## src/rtl/dinterp_cmd_sched.sv

```systemverilog
// Multi-requester command scheduler for the DINTERP 32-bit command port.
// Define SCHED_RR_EN for round-robin arbitration; default is fixed priority.
module dinterp_cmd_sched #(
  parameter int NUM_REQ       = 2,
  parameter int SETTLE_CYCLES = 4,
  parameter int RD_WAIT       = 2,
  parameter int DATAWIDTH     = 16
) (
  input  logic                   clk,
  input  logic                   rst_n,
  input  logic [NUM_REQ-1:0]     REQ_VALID,
  input  logic [NUM_REQ*32-1:0]  REQ_CMD,
  output logic [NUM_REQ-1:0]     REQ_READY,
  output logic [NUM_REQ-1:0]     RSP_VALID,
  output logic [DATAWIDTH-1:0]   RSP_DATA,
  output logic [31:0]            DATA,
  output logic                   DATA_READY,
  input  logic [DATAWIDTH-1:0]   RDATA_IN,
  output logic [NUM_REQ-1:0]     GRANT,
  output logic                   BUSY
);

  localparam int GW = (NUM_REQ > 1) ? $clog2(NUM_REQ) : 1;
  localparam int CW = $clog2(SETTLE_CYCLES + RD_WAIT + 1);

  if (SETTLE_CYCLES < 4) begin : g_chk_settle
    $error("SETTLE_CYCLES must be >= 4");
  end
  if (RD_WAIT < 1) begin : g_chk_rdwait
    $error("RD_WAIT must be >= 1");
  end
  if (NUM_REQ < 2 || NUM_REQ > 4) begin : g_chk_nreq
    $error("NUM_REQ must be 2..4");
  end

  typedef enum logic [2:0] {
    IDLE, ISSUE, SETTLE, READ, DONE
  } state_t;

  state_t         state;
  logic [CW-1:0]  cnt;
  logic [GW-1:0]  sel;
  logic           found;

`ifdef SCHED_RR_EN
  logic [GW-1:0]  ptr;
`endif

  always_comb begin
    int j;
    j     = 0;
    sel   = '0;
    found = 1'b0;
    for (int k = 0; k < NUM_REQ; k++) begin
`ifdef SCHED_RR_EN
      j = int'(ptr) + k;
      if (j >= NUM_REQ) j = j - NUM_REQ;
`else
      j = k;
`endif
      if (!found && REQ_VALID[j]) begin
        found = 1'b1;
        sel   = GW'(j);
      end
    end
  end

  assign REQ_READY = (state == IDLE && found)
                   ? (NUM_REQ'(1) << sel) : '0;

  always_ff @(posedge clk or negedge rst_n) begin
    if (!rst_n) begin
      state      <= IDLE;
      cnt        <= '0;
      DATA       <= '0;
      DATA_READY <= 1'b0;
      GRANT      <= '0;
      BUSY       <= 1'b0;
      RSP_VALID  <= '0;
      RSP_DATA   <= '0;
`ifdef SCHED_RR_EN
      ptr        <= '0;
`endif
    end else begin
      unique case (state)
        IDLE: begin
          if (found) begin
            DATA       <= REQ_CMD[32*sel +: 32];
            DATA_READY <= 1'b1;
            GRANT      <= NUM_REQ'(1) << sel;
            BUSY       <= 1'b1;
            state      <= ISSUE;
`ifdef SCHED_RR_EN
            ptr <= (sel == GW'(NUM_REQ-1)) ? '0 : sel + 1'b1;
`endif
          end
        end
        ISSUE: begin
          DATA_READY <= 1'b0;
          cnt        <= '0;
          state      <= SETTLE;
        end
        SETTLE: begin
          if (cnt == CW'(SETTLE_CYCLES-1)) begin
            cnt <= '0;
            // bit31 clear marks a register read
            if (!DATA[31]) begin
              state <= READ;
            end else begin
              RSP_VALID <= GRANT;
              RSP_DATA  <= '0;
              state     <= DONE;
            end
          end else begin
            cnt <= cnt + 1'b1;
          end
        end
        READ: begin
          if (cnt == CW'(RD_WAIT-1)) begin
            RSP_DATA  <= RDATA_IN;
            RSP_VALID <= GRANT;
            state     <= DONE;
          end else begin
            cnt <= cnt + 1'b1;
          end
        end
        DONE: begin
          RSP_VALID <= '0;
          GRANT     <= '0;
          BUSY      <= 1'b0;
          state     <= IDLE;
        end
        default: state <= IDLE;
      endcase
    end
  end

endmodule

```

## config.mk

```make
export PLATFORM = asap7
export DESIGN_NAME = dinterp_cmd_sched
export DESIGN_NICKNAME = d
export VERILOG_FILES = /design/src/rtl/dinterp_cmd_sched.sv
export SDC_FILE = /design/constraint.sdc
export NUM_CORES = 1
export LEC_CHECK = 0
export BUFFER_PORTS_ARGS = -buffer_cell BUFx2_ASAP7_75t_R
export CORE_ASPECT_RATIO = 1.2
export CORE_UTILIZATION = 49
export CORNER = TC
export DETAILED_ROUTE_END_ITERATION = 12
export HOLD_SLACK_MARGIN = 8.0
export PLACE_DENSITY = 0.86
export SYNTH_ARGS = -nofsm -noshare
export SYNTH_HDL_FRONTEND = slang
export SYNTH_SLANG_ARGS = --single-unit
```

## constraint.sdc

```tcl
# times in ps, capacitances in fF
create_clock -name clk -period 690 [get_ports clk]
set_clock_uncertainty 20 [all_clocks]
set_input_delay 69 -clock clk [delete_from_list [all_inputs] [get_ports clk]]
set_output_delay 69 -clock clk [all_outputs]
set_load 0.5 [all_outputs]
```

======== Word level (Yosys, flattened, before mapping) ========
Index checks and enable logic that the tools add are counted.
word-level totals
  register bits ........................... 60
  logic and storage cells ................. 63
cells by class
  add/sub/neg operators ................... 1
  equality and inequality tests ........... 11
  shift operators ......................... 2
  muxes and demuxes ....................... 25
  reduce and logical (&&, ||, !) cells .... 16
operators with widths
  cell                                             count
  variable part select 64 x 7 -> 32 bit            1
  2-to-1 mux 16 bit                                3
  case mux 16 bit (2 select lines)                 1
  2-to-1 mux 3 bit                                 6
  case mux 3 bit (4 select lines)                  1
  2-to-1 mux 2 bit                                 5
  != test 2 bit, second input constant             5
  == test 3 x 2 -> 1 bit, second input constant    3
  case mux 3 bit (3 select lines)                  1
  AND reduction 2 bit                              4
  AND reduction 4 bit                              2
  == test 3 x 1 -> 1 bit, second input constant    2
  case mux 2 bit (3 select lines)                  1
  nonzero test 2 bit                               3
  nonzero test 3 bit                               2
  2-to-1 mux 1 bit                                 4
  case mux 1 bit (2 select lines)                  2
  case mux 2 bit (2 select lines)                  1
  adder 3 x 1 -> 3 bit, second input constant      1
  == test 3 bit, second input constant             1
  logical NOT 3 bit                                1
  AND reduction 3 bit                              1
  logical AND 1 bit                                2
  left shift 1 x 1 -> 2 bit, first input constant  1
  logical NOT 1 bit                                1

======== Depth between registers and ports, before layout ========
Gate-level depths: netlist (run 1).
  word-level depth ........................ 7
  mapped depth ............................ 7
  gate-level depth less buffers ........... 4

======== Worst setup path after synthesis (run 1) ========
No wires, ideal clock.
  path type ............................... register to register
  from .................................... register state[0]
  to ...................................... register RSP_DATA[10]
  arrival ................................. 239.0 ps
  data required time ...................... 651.3 ps
  path slack .............................. 412.2 ps
  cell stages (with the launch flop) ...... 8
  clock period less this slack ............ 277.8 ps
  cell sequence ........................... DFFASRHQNx1 > BUFx6f > XOR2x1 > AND5x2 > BUFx12f > BUFx12f > AND4x1 > AO21x2
between the ends
  word-level cells in the longest chain between the ends .. 3
ends and longest elaborated chain
  element                                                        RTL line  source
  start: declaration                                             40        state_t state;
  start signal: assignment                                       73        state <= IDLE;
  start signal: assignment                                       92        state <= ISSUE;
  start signal: assignment                                       101       state <= SETTLE;
  == test 3 x 2 -> 1 bit                                         85        unique case (state)
  != test 2 bit (no line) or nonzero test 2 bit (tied branches)  --
  AND reduction 4 bit (no line)                                  --
  end signal: assignment                                         80        RSP_DATA <= '0;
  end signal: assignment                                         111       RSP_DATA <= '0;
  end signal: assignment                                         120       RSP_DATA <= RDATA_IN;
  end: declaration                                               15        output logic [DATAWIDTH-1:0] RSP_DATA,
Several ways; a longest one is shown, not always the timed one.
A chain may end at the register's enable or synchronous reset.

======== Final worst setup path (run 1) ========
  from .................................... register state[2]
  to ...................................... output port REQ_READY[0]
between the ends
  word-level cells in the longest chain between the ends .. 3
ends and longest elaborated chain
  element            RTL line  source
  logical NOT 3 bit  68        assign REQ_READY = (state == IDLE && found)
  logical AND 1 bit  68
  2-to-1 mux 2 bit   69        ? (NUM_REQ'(1) << sel) : '0;
  end: declaration   13        output logic [NUM_REQ-1:0] REQ_READY,
Every way passes these cells.

==> results.toml, run 1 <==
[timing]
slew_headroom_pct = 18.3
slew_violations = 0
hold_viol_final = 0
worst_pin_slew_ps = 261
final-setup-viol-count = 0
min_period_over_period_pct = 64.9
hold_slack_ps = 16.9
tns_ps = 0
timing.final.crit_period_ps = 448
rsz0062_at_grt = "no"
fmax_mhz = 2230

[final_layout]
synthToLayoutAreaGrowth_pct = 29.1
final_core_util_pct = 65.5
mostFrequentLayoutCells = "150 x BUFx2, 80 x AO21x1, 63 x INVx1"
layout-drive-gt1-share_pct = 39.0
antennaDiodeCount = 0
final_common_cell = "BUFx2"
nets = 624

[setup_path]
crit_fanout = 35
worst_setup_path_end_kind = "output port"
r2r_start = "state[2]"
rr_worst_depth = 4
worstPathRequired_ps = 601
startpoint_type = "flop"
rr_endpoint = "DATA[0]"
rrSetupSlack_ps = 245
crit_type = "flop to output port"
critPathArrivalTime_ps = 359

[worst_hold_path]
min_from = "RDATA_IN[1]"
hold_depth = 3
hp-class = "input port to flop"
holdPathEnd = "RSP_DATA[1]"

[die]
die_area_um2 = 141
die_h_um = 12.8
core_area_um2 = 94.4
boundaryPins = 140
initial_core_util_pct = 50.7
row_count = 39
die_w_um = 11.0

[logic_synthesis]
netlist-cell-type-count = 27
synth-seq-cells = 60
netlist_area_um2 = 47.9
yosysWarningCount = 1
yosysSeqAreaShare_pct = 47.5
netlist_instances = 359
synth_area_per_cell_um2 = 0.133

[placed_design]
portBuffers = 139
place_hpwl_um = 811
routabilityCongestion = 0.564

[global_route]
grt_max_degree = 61
grt_first_pass_wirelength_um = 1750
grt-ovfl-total = 0
gr-usage-m3_pct = 18.5
use_m4_pct = 6.05
grtUsagem2_pct = 18.7
grt_usage_pct = 9.58
grt_pass1_vias = 3851
grt_busiest_layer = "M2"

[detailed_routing]
ant_nets = 0
num_vias = 3929
wl_um = 1080
drtPass1Iterations = 4
wl_per_cell_um = 1.74
drc_errors = 0
vias_per_cell = 6.32
initialDrtViolationCount = 127

[clock_network]
cts_max_level = 3
cts_hold_buf = 0
cts.clk_slew.worst_paths_ps = 29
clock_sinks = 60
clockBufferDepth = 2
postCtsSetupBuffers = 0
ctsRootBufferMaster = "BUFx2"
cts_buffers = 9
cts_resized = 0
cts_tree = "built"
clk_latency_ps = 61

[power_and_ir_drop]
leakage_nw = 41.8
p_per_area_mw_per_mm2 = 8870
peakVddDrop_mv = 2.34

[run]
cap_violations = 0

[run_status]
status = "complete, no violations"
## metrics by stage
stage | cell area, um^2 | total power [W] | cells | setup slack, ps
2_1_floorplan | 50.5 | 0.000415 | 418 | 412
3_3_place_gp | 60.2 | 0.000475 | 607 | 239
3_5_place_dp | 60.2 | 0.000481 | 607 | 237
4_1_cts | 61.8 | 0.000550 | 622 | 247
5_1_grt | 61.8 | 0.000570 | 622 | 224
6_report | 61.8 | 0.000548 | 622 | 242
## worst max path at each step
stage / endpoint / cells after the start / slack [ps] / from
floorplan: RSP_DATA[10] / 7 / 412 / state[0]
global placement: DATA[30] / 5 / 239 / REQ_VALID[0]
detailed placement: DATA[29] / 4 / 237 / REQ_VALID[1]
CTS: REQ_READY[0] / 4 / 247 / state[2]
global route: REQ_READY[0] / 4 / 224 / state[2]
finish: REQ_READY[0] / 4 / 242 / state[2]
## cell families (layout without fill, tap and decap cells)
family,after synthesis,after routing,synth area share (%)
AO/OA/AOI/OAI,131,131,25.9
XOR/XNOR,1,1,0.365
buffers and inverters,92,218,11.4
flip-flops,60,60,47.5
other,1,60,0.0914
AND/OR/NAND/NOR,74,74,14.8
## layer usage
metal,up-vias,wire length (um)
M3,321,523
M2,2035,331
M1,1503,-
M7,-,0
M5,0,63
M4,70,164
M6,0,0
## Yosys cell counts (all sizes together)
library cell	number	area share, %
AO21	89	17
INV	63	5.8
DFFASRHQN	60	48
AND3	38	6.9
OA21	33	7.0
BUF	29	5.7
AND4	17	3.8
AND2	6	1.1
NAND2	5	0.91
OAI21	4	0.97
AO22	3	0.82
NOR2	3	0.55
AND5	2	0.85
AOI21	1	0.24
OA211	1	0.24
OR2	1	0.18
OR3	1	0.18
OR5	1	0.24
TIEHI	1	0.091
XOR2	1	0.37
## power breakdown
| part | internal (W) | switching, W | total (W) |
|---|---|---|---|
| logic | 0.000150 | 0.000123 | 0.000273 |
| registers | 0.000176 | 0.0000274 | 0.000204 |
| clock network | 0.0000375 | 0.0000339 | 0.0000714 |
## state kept, by name, summed over array words and instances, names as in the netlist
register,flops
state,3
cnt,3
DATA,32
RSP_VALID,2
GRANT,2
DATA_READY,1
BUSY,1
RSP_DATA,16
## area by class of cell
class                      count  area [um^2]
sequential                    60         22.7
timing repair buffer         140         10.2
tap                           78         2.27
tie                           60         2.62
fill                         559         32.6
clock buffer                  15         1.56
multi-input combinational    206         19.6
inverter                      63         2.76
## worst max-delay path, stage by stage, from the launching register on
cell and delay, ps:
DFFASRHQNx1 138, AND3x1 40, BUFx3 48, AND2x2 38
BUFx2 20
Power figures use the tool's default switching activity.
==> run 2: changes to the inputs <==
--- a/config.mk
+++ b/config.mk
@@ -5,13 +5,14 @@
 export SDC_FILE = /design/constraint.sdc
 export NUM_CORES = 1
 export LEC_CHECK = 0
+export ABC_AREA = 1
 export BUFFER_PORTS_ARGS = -buffer_cell BUFx2_ASAP7_75t_R
 export CORE_ASPECT_RATIO = 1.2
 export CORE_UTILIZATION = 49
 export CORNER = TC
 export DETAILED_ROUTE_END_ITERATION = 12
 export HOLD_SLACK_MARGIN = 8.0
-export PLACE_DENSITY = 0.86
+export PLACE_DENSITY = 0.85
 export SYNTH_ARGS = -nofsm -noshare
 export SYNTH_HDL_FRONTEND = slang
 export SYNTH_SLANG_ARGS = --single-unit
==> constraint.sdc (replaced) <==
# times in ps, capacitances in fF
create_clock -name clk -period 420 [get_ports clk]
set_clock_uncertainty 20 [all_clocks]
set_input_delay 42 -clock clk [delete_from_list [all_inputs] [get_ports clk]]
set_output_delay 42 -clock clk [all_outputs]
set_load 0.5 [all_outputs]
==> run 2 against run 1 <==
  * Routed wire length rose by 7.4%
  * Hold slack got worse by 6.5 ps
  * Sequential cell count did not move
  * Global-route usage fell by 0.11 points
  * Die area rose by 11%
  * Synthesized area rose by 13%
==> results.toml, run 2 <==
[final_layout]
multi_input_area_um2 = 25.3
final_common_cell = "BUFx2"
antennaDiodeCount = 0
synthToLayoutAreaGrowth_pct = 35.7
final.fill_count = 549
largest_register_ffs = 32
top_register = "DATA"
mostFrequentLayoutCells = "201 x BUFx2, 66 x AO21x1, 60 x DFFASRHQNx1, 60 x TIEHIx1, 59 x NOR2x1"
nets = 740
seqCellArea_um2 = 22.7
layout-drive-gt1-share_pct = 43.3
reg_top3 = "DATA x32, RSP_DATA x16"

[die]
die_w_um = 11.6
die_area_um2 = 157
core_area_um2 = 108
initial_core_util_pct = 49.9
die_h_um = 13.5
boundaryPins = 140
row_count = 42

[logic_synthesis]
ys_top_cells_by_area = "DFFASRHQNx1 42%, AO21x1 11%, NOR2x1 9.5%"
netlist-cell-type-count = 27
synth_top_cell_by_area = "DFFASRHQNx1"
synth-main-ff-cell = "DFFASRHQNx1"
netlist_instances = 404
async_flop_share_pct = 100
synth-seq-cells = 60
yosysWarningCount = 1
yosysSeqAreaShare_pct = 42.1
synth_top_area_share_pct = 42.1
synth.most_common_cell = "AO21x1"
netlist_area_um2 = 54.1
synth_area_per_cell_um2 = 0.134
synthTopCellsByCount = "66 x AO21x1, 60 x DFFASRHQNx1, 59 x NOR2x1"

[clock_network]
postCtsSetupBuffers = 0
ctsRootBufferMaster = "BUFx4"
clock_sinks = 60
cts_resized = 0
cts_buffers = 9
cts_max_level = 3
clk_latency_ps = 62
cts_tree = "built"
cts_hold_buf = 52
cts.clk_slew.worst_paths_ps = 22
clockBufferDepth = 2

[setup_path]
cpMaxStageDelayCell = "DFFASRHQNx1"
crit_type = "flop to flop"
worst_setup_path_end_kind = "flop"
crit_chain = "INVx4, NAND2x2, INVx2, AND2x4, NAND3x2, NOR2x1, NOR2x1"
worstPathRequired_ps = 444
cpPeakStageDelay_ps = 97
critPathArrivalTime_ps = 392
startpoint_type = "flop"
crit_fanout = 20
critPathMostFrequentCell = "NOR2x1"

[placed_design]
routabilityCongestion = 0.530
pre_cts_ws_ps = 47.2
portBuffers = 139
place_hpwl_um = 870

[detailed_routing]
route.m4.wl_um = 148
initialDrtViolationCount = 68
drtPass1Iterations = 4
wl_um = 1160
num_vias = 4308
wl_per_cell_um = 1.56
drc_errors = 0
dr_wl_m3_um = 569
ant_nets = 0
vias_per_cell = 5.78
drt-m2-wl_um = 389

[power_and_ir_drop]
peakVddDrop_mv = 5.35
leakage_nw = 49.6
p_per_area_mw_per_mm2 = 14800

[timing]
worst_pin_slew_ps = 163
hold_slack_ps = 10.5
min_period_over_period_pct = 87.7
final-setup-viol-count = 0
hold_viol_final = 0
tns_ps = 0
slew_headroom_pct = 49.0
timing.final.crit_period_ps = 368
fmax_mhz = 2720
rsz0062_at_grt = "no"
layout_setup_ws_ps = 51.7
slew_violations = 0

[global_route]
grt_max_degree = 37
grt_usage_pct = 9.48
grt_first_pass_wirelength_um = 1920
grt_pass1_vias = 4264
grt-ovfl-total = 0

[run_status]
status = "complete, no violations"

[run]
cap_violations = 0

[worst_hold_path]
hp-class = "input port to flop"
## run 2: changes by cell type after synthesis, moves of 13 or more
cell and delta:
AND2x2 +13, AO21x1 -14, AOI21x1 +15, NOR2x1 +56, NOR2x2 +21, OA21x2 -32
## run 2: power breakdown
group	total [W]	internal [W]	leakage, nW	switching (W)
sequential	0.000353	0.000289	10.2	0.0000644
combinational	0.000597	0.000273	37.1	0.000324
clock	0.000137	0.0000709	2.34	0.0000656
## run 2: critical path, delay by kind of cell (launching register included)
| kind | cells | cell delay (ps) |
|---|---|---|
| AND/OR/NAND/NOR | 5 | 191 |
| flip-flops | 1 | 97 |
| buffers and inverters | 2 | 39 |
## run 2: logic make-up after synthesis
logic type             share of synthesized area (%)
DFF                                             42.1
buffers and inverters                           11.1
other                                         0.0809
AOI/OAI and AO/OA                               17.2
and+or+nand+nor                                 29.6
## run 2: path summary, 6_finish.rpt
kind                              start      endpoint  slack, ps  cells past startpoint
max reg2reg                    state[1]   RSP_DATA[2]         52                      7
max                            state[1]   RSP_DATA[2]         52                      7
min in group asynchronous         rst_n      GRANT[1]         14                      4
min reg2reg                RSP_VALID[1]  RSP_VALID[1]         47                      3
min                         REQ_CMD[42]      DATA[10]         10                      4
max in group asynchronous         rst_n   RSP_DATA[8]        302                      4
## run 2: layout make-up
| type | instances | share of cell area [%] |
|---|---|---|
| multi-input cells | 252 | 34.5 |
| clock buffers | 12 | 2.05 |
| flip-flops and latches | 60 | 31.0 |
| repair buffers | 208 | 21.0 |
| inverters | 65 | 4.11 |
| clock inverters | 4 | 0.477 |
| well taps | 84 | 3.34 |
| tie cells | 60 | 3.58 |
## run 2: through the flow
step	std cells	total power (W)	area, um^2	utilization (%)
global route	745	0.00113	73.4	67.7
CTS	735	0.00109	72.6	67.0
detailed placement	667	0.000948	67.0	61.8
finish	745	0.00109	73.4	67.7
floorplan	463	0.000847	56.6	-
global placement	667	0.000936	67.0	61.8
## run 2: layer usage
| layer | vias to the layer above | track usage, % | part of all wire (%) |
|---|---|---|---|
| M1 | 1706 | - | - |
| M2 | 2221 | 19.4 | 33 |
| M3 | 308 | 18.8 | 49 |
| M4 | 73 | 5.05 | 13 |
| M5 | 0 | 3.46 | 5.0 |
| M6 | 0 | 0 | 0 |
| M7 | - | 0 | 0 |
==> run 3: changes to the inputs <==
--- a/config.mk
+++ b/config.mk
@@ -11,6 +11,7 @@
 export CORE_UTILIZATION = 49
 export CORNER = TC
 export DETAILED_ROUTE_END_ITERATION = 12
+export GPL_TIMING_DRIVEN = 0
 export HOLD_SLACK_MARGIN = 8.0
 export PLACE_DENSITY = 0.85
 export SYNTH_ARGS = -nofsm -noshare
==> constraint.sdc (replaced) <==
# times in ps, capacitances in fF
create_clock -name clk -period 450 [get_ports clk]
set_clock_uncertainty 20 [all_clocks]
set_input_delay 45 -clock clk [delete_from_list [all_inputs] [get_ports clk]]
set_output_delay 45 -clock clk [all_outputs]
set_load 0.5 [all_outputs]
==> run 3 against run 2 <==
  * Clock power decreased by 4%
  * First-iteration DRC count increased by 34%
  * Combinational power increased by 3%
  * Routed wire length increased by 2.1%
  * Register-to-register slack improved by 90 ps
  * Core utilization increased by 1.2 points
  * Via count increased by 1.7%
  * Setup slack improved by 59 ps
  * Sequential share of layout area decreased by 0.54 points
  * Die area unchanged
  * Highest routed layer unchanged
==> results.toml, run 3 (synthesis results as in run 2) <==
[run_status]
status = "complete, no violations"

[clock_network]
clockBufferDepth = 2
cts.clk_slew.worst_paths_ps = 21
clk_latency_ps = 61
ctsRootBufferMaster = "BUFx4"
cts_resized = 0
cts_buffers = 9
cts_tree = "built"
clock_sinks = 60
cts_max_level = 3

[setup_path]
cpPeakStageDelay_ps = 97
crit_type = "flop to output port"
worst_setup_path_end_kind = "output port"
critPathLaunch = "state[1]"
critPathArrivalTime_ps = 275
cpMaxStageDelayCell = "DFFASRHQNx1"
startpoint_type = "flop"
rr_worst_depth = 8
endpoint = "REQ_READY[1]"
worstPathRequired_ps = 385
r2r_start = "state[1]"
rrSetupSlack_ps = 141
rr_endpoint = "RSP_DATA[5]"
crit_chain = "NAND2x2, NOR2x2, INVx2, NOR2x1, BUFx2"
crit_fanout = 5

[detailed_routing]
num_vias = 4381
ant_nets = 0
vias_per_cell = 5.84
wl_um = 1190
initialDrtViolationCount = 91
drc_errors = 0
wl_per_cell_um = 1.59
drtPass1Iterations = 4

[placed_design]
dp_cells = 685
placed_cell_area_um2 = 69.2
routabilityCongestion = 0.568
pre_cts_ws_ps = 145
place_hpwl_um = 908
portBuffers = 138

[timing]
rsz0062_at_grt = "no"
min_period_over_period_pct = 75.5
slew_headroom_pct = 14.0
hold_slack_ps = 11.3
slew_violations = 0
worst_pin_slew_ps = 275
timing.final.crit_period_ps = 340
layout_setup_ws_ps = 110
final-setup-viol-count = 0
hold_viol_final = 0
fmax_mhz = 2940
tns_ps = 0

[global_route]
grt_first_pass_wirelength_um = 1950
grt_busiest_layer = "M3"
grt_pass1_vias = 4327
grt_max_degree = 61
grt_usage_pct = 9.66
grt-ovfl-total = 0
gr-usage-m3_pct = 20.0
grtUsagem2_pct = 18.5
use_m4_pct = 4.74

[final_layout]
final_common_cell = "BUFx2"
nets = 745
reg_top3 = "DATA x32, RSP_DATA x16"
final.fill_count = 527
synthToLayoutAreaGrowth_pct = 38.1
mostFrequentLayoutCells = "200 x BUFx2, 66 x AO21x1, 60 x DFFASRHQNx1, 60 x TIEHIx1, 59 x NOR2x1"
top_register = "DATA"
layout-drive-gt1-share_pct = 43.7
final_cell_area_um2 = 74.6
antennaDiodeCount = 0
largest_register_ffs = 32
layoutNonFillerInstCount = 750

[power_and_ir_drop]
power_frac_comb_pct = 57.6
leakage_nw = 52.5
switching_share_pct = 40.5
internal-power_w = 0.000634
p_per_area_mw_per_mm2 = 14300
pwr-share-seq_pct = 30.0
peakVddDrop_mv = 5.96
p_switching_w = 0.000430
pwr-share-clk_pct = 12.5

[die]
die_w_um = 11.6
row_count = 42
core_area_um2 = 108
die_area_um2 = 157
die_h_um = 13.5
initial_core_util_pct = 49.9
boundaryPins = 140

[run]
cap_violations = 0

[worst_hold_path]
hp-class = "input port to asynchronous set/reset pin"
run 3: worst min path at each step:
stage | from | end | slack, ps | cells past startpoint
floorplan | rst_n | BUSY | 4 | 0
global placement | RSP_VALID[1] | RSP_VALID[1] | 48 | 3
detailed placement | RSP_VALID[0] | RSP_VALID[0] | 48 | 3
CTS | REQ_CMD[53] | DATA[21] | 12 | 4
global route | REQ_CMD[57] | DATA[25] | 10 | 4
finish | rst_n | RSP_DATA[13] | 11 | 1
run 3: layer usage:
layer,wire length (um),vias to the layer above
M1,-,1716
M2,392,2274
M3,589,312
M4,144,79
M5,63,0
M6,0,0
M7,0,-
run 3: critical path, delay by kind of cell, from the launching register on:
family	cells	cell delay (ps)
flip-flops	1	97
AND/OR/NAND/NOR	3	73
buffers and inverters	2	41
run 3: cell type report:
type                    count  area [um^2]  share of cell area [%]
plain buffers              26         2.97                    3.98
clock buffers              14         1.78                    2.38
clock inverters             2        0.146                   0.195
inverters                  65         3.02                    4.04
multi-input cells         252         25.3                    33.9
flip-flops and latches     60         22.7                    30.5
well taps                  84         2.45                    3.28
tie cells                  60         2.62                    3.52
repair buffers            187         13.6                    18.3
run 3: power by group through the flow:
stage	clock network [W]	logic, W	registers [W]
after CTS	0.000134	0.000617	0.000319
final	0.000132	0.000612	0.000319
after global routing	0.000139	0.000646	0.000323
after global placement	0	0.000599	0.000322
after detailed placement	0	0.000608	0.000323
after floorplan	0	0.000473	0.000317
run 3: repair_timing:
action | CTS | global route
endpoints found under the hold margin | 49 | 0
setup buffers | 0 | 0
hold buffers | 49 | 0
run 3: metrics by stage:
step                      power [W]  util [%]
after global routing        0.00111      68.9
after CTS                   0.00107      68.9
after floorplan            0.000791         -
after detailed placement   0.000932      63.8
after global placement     0.000921      63.8
final                       0.00106      68.9
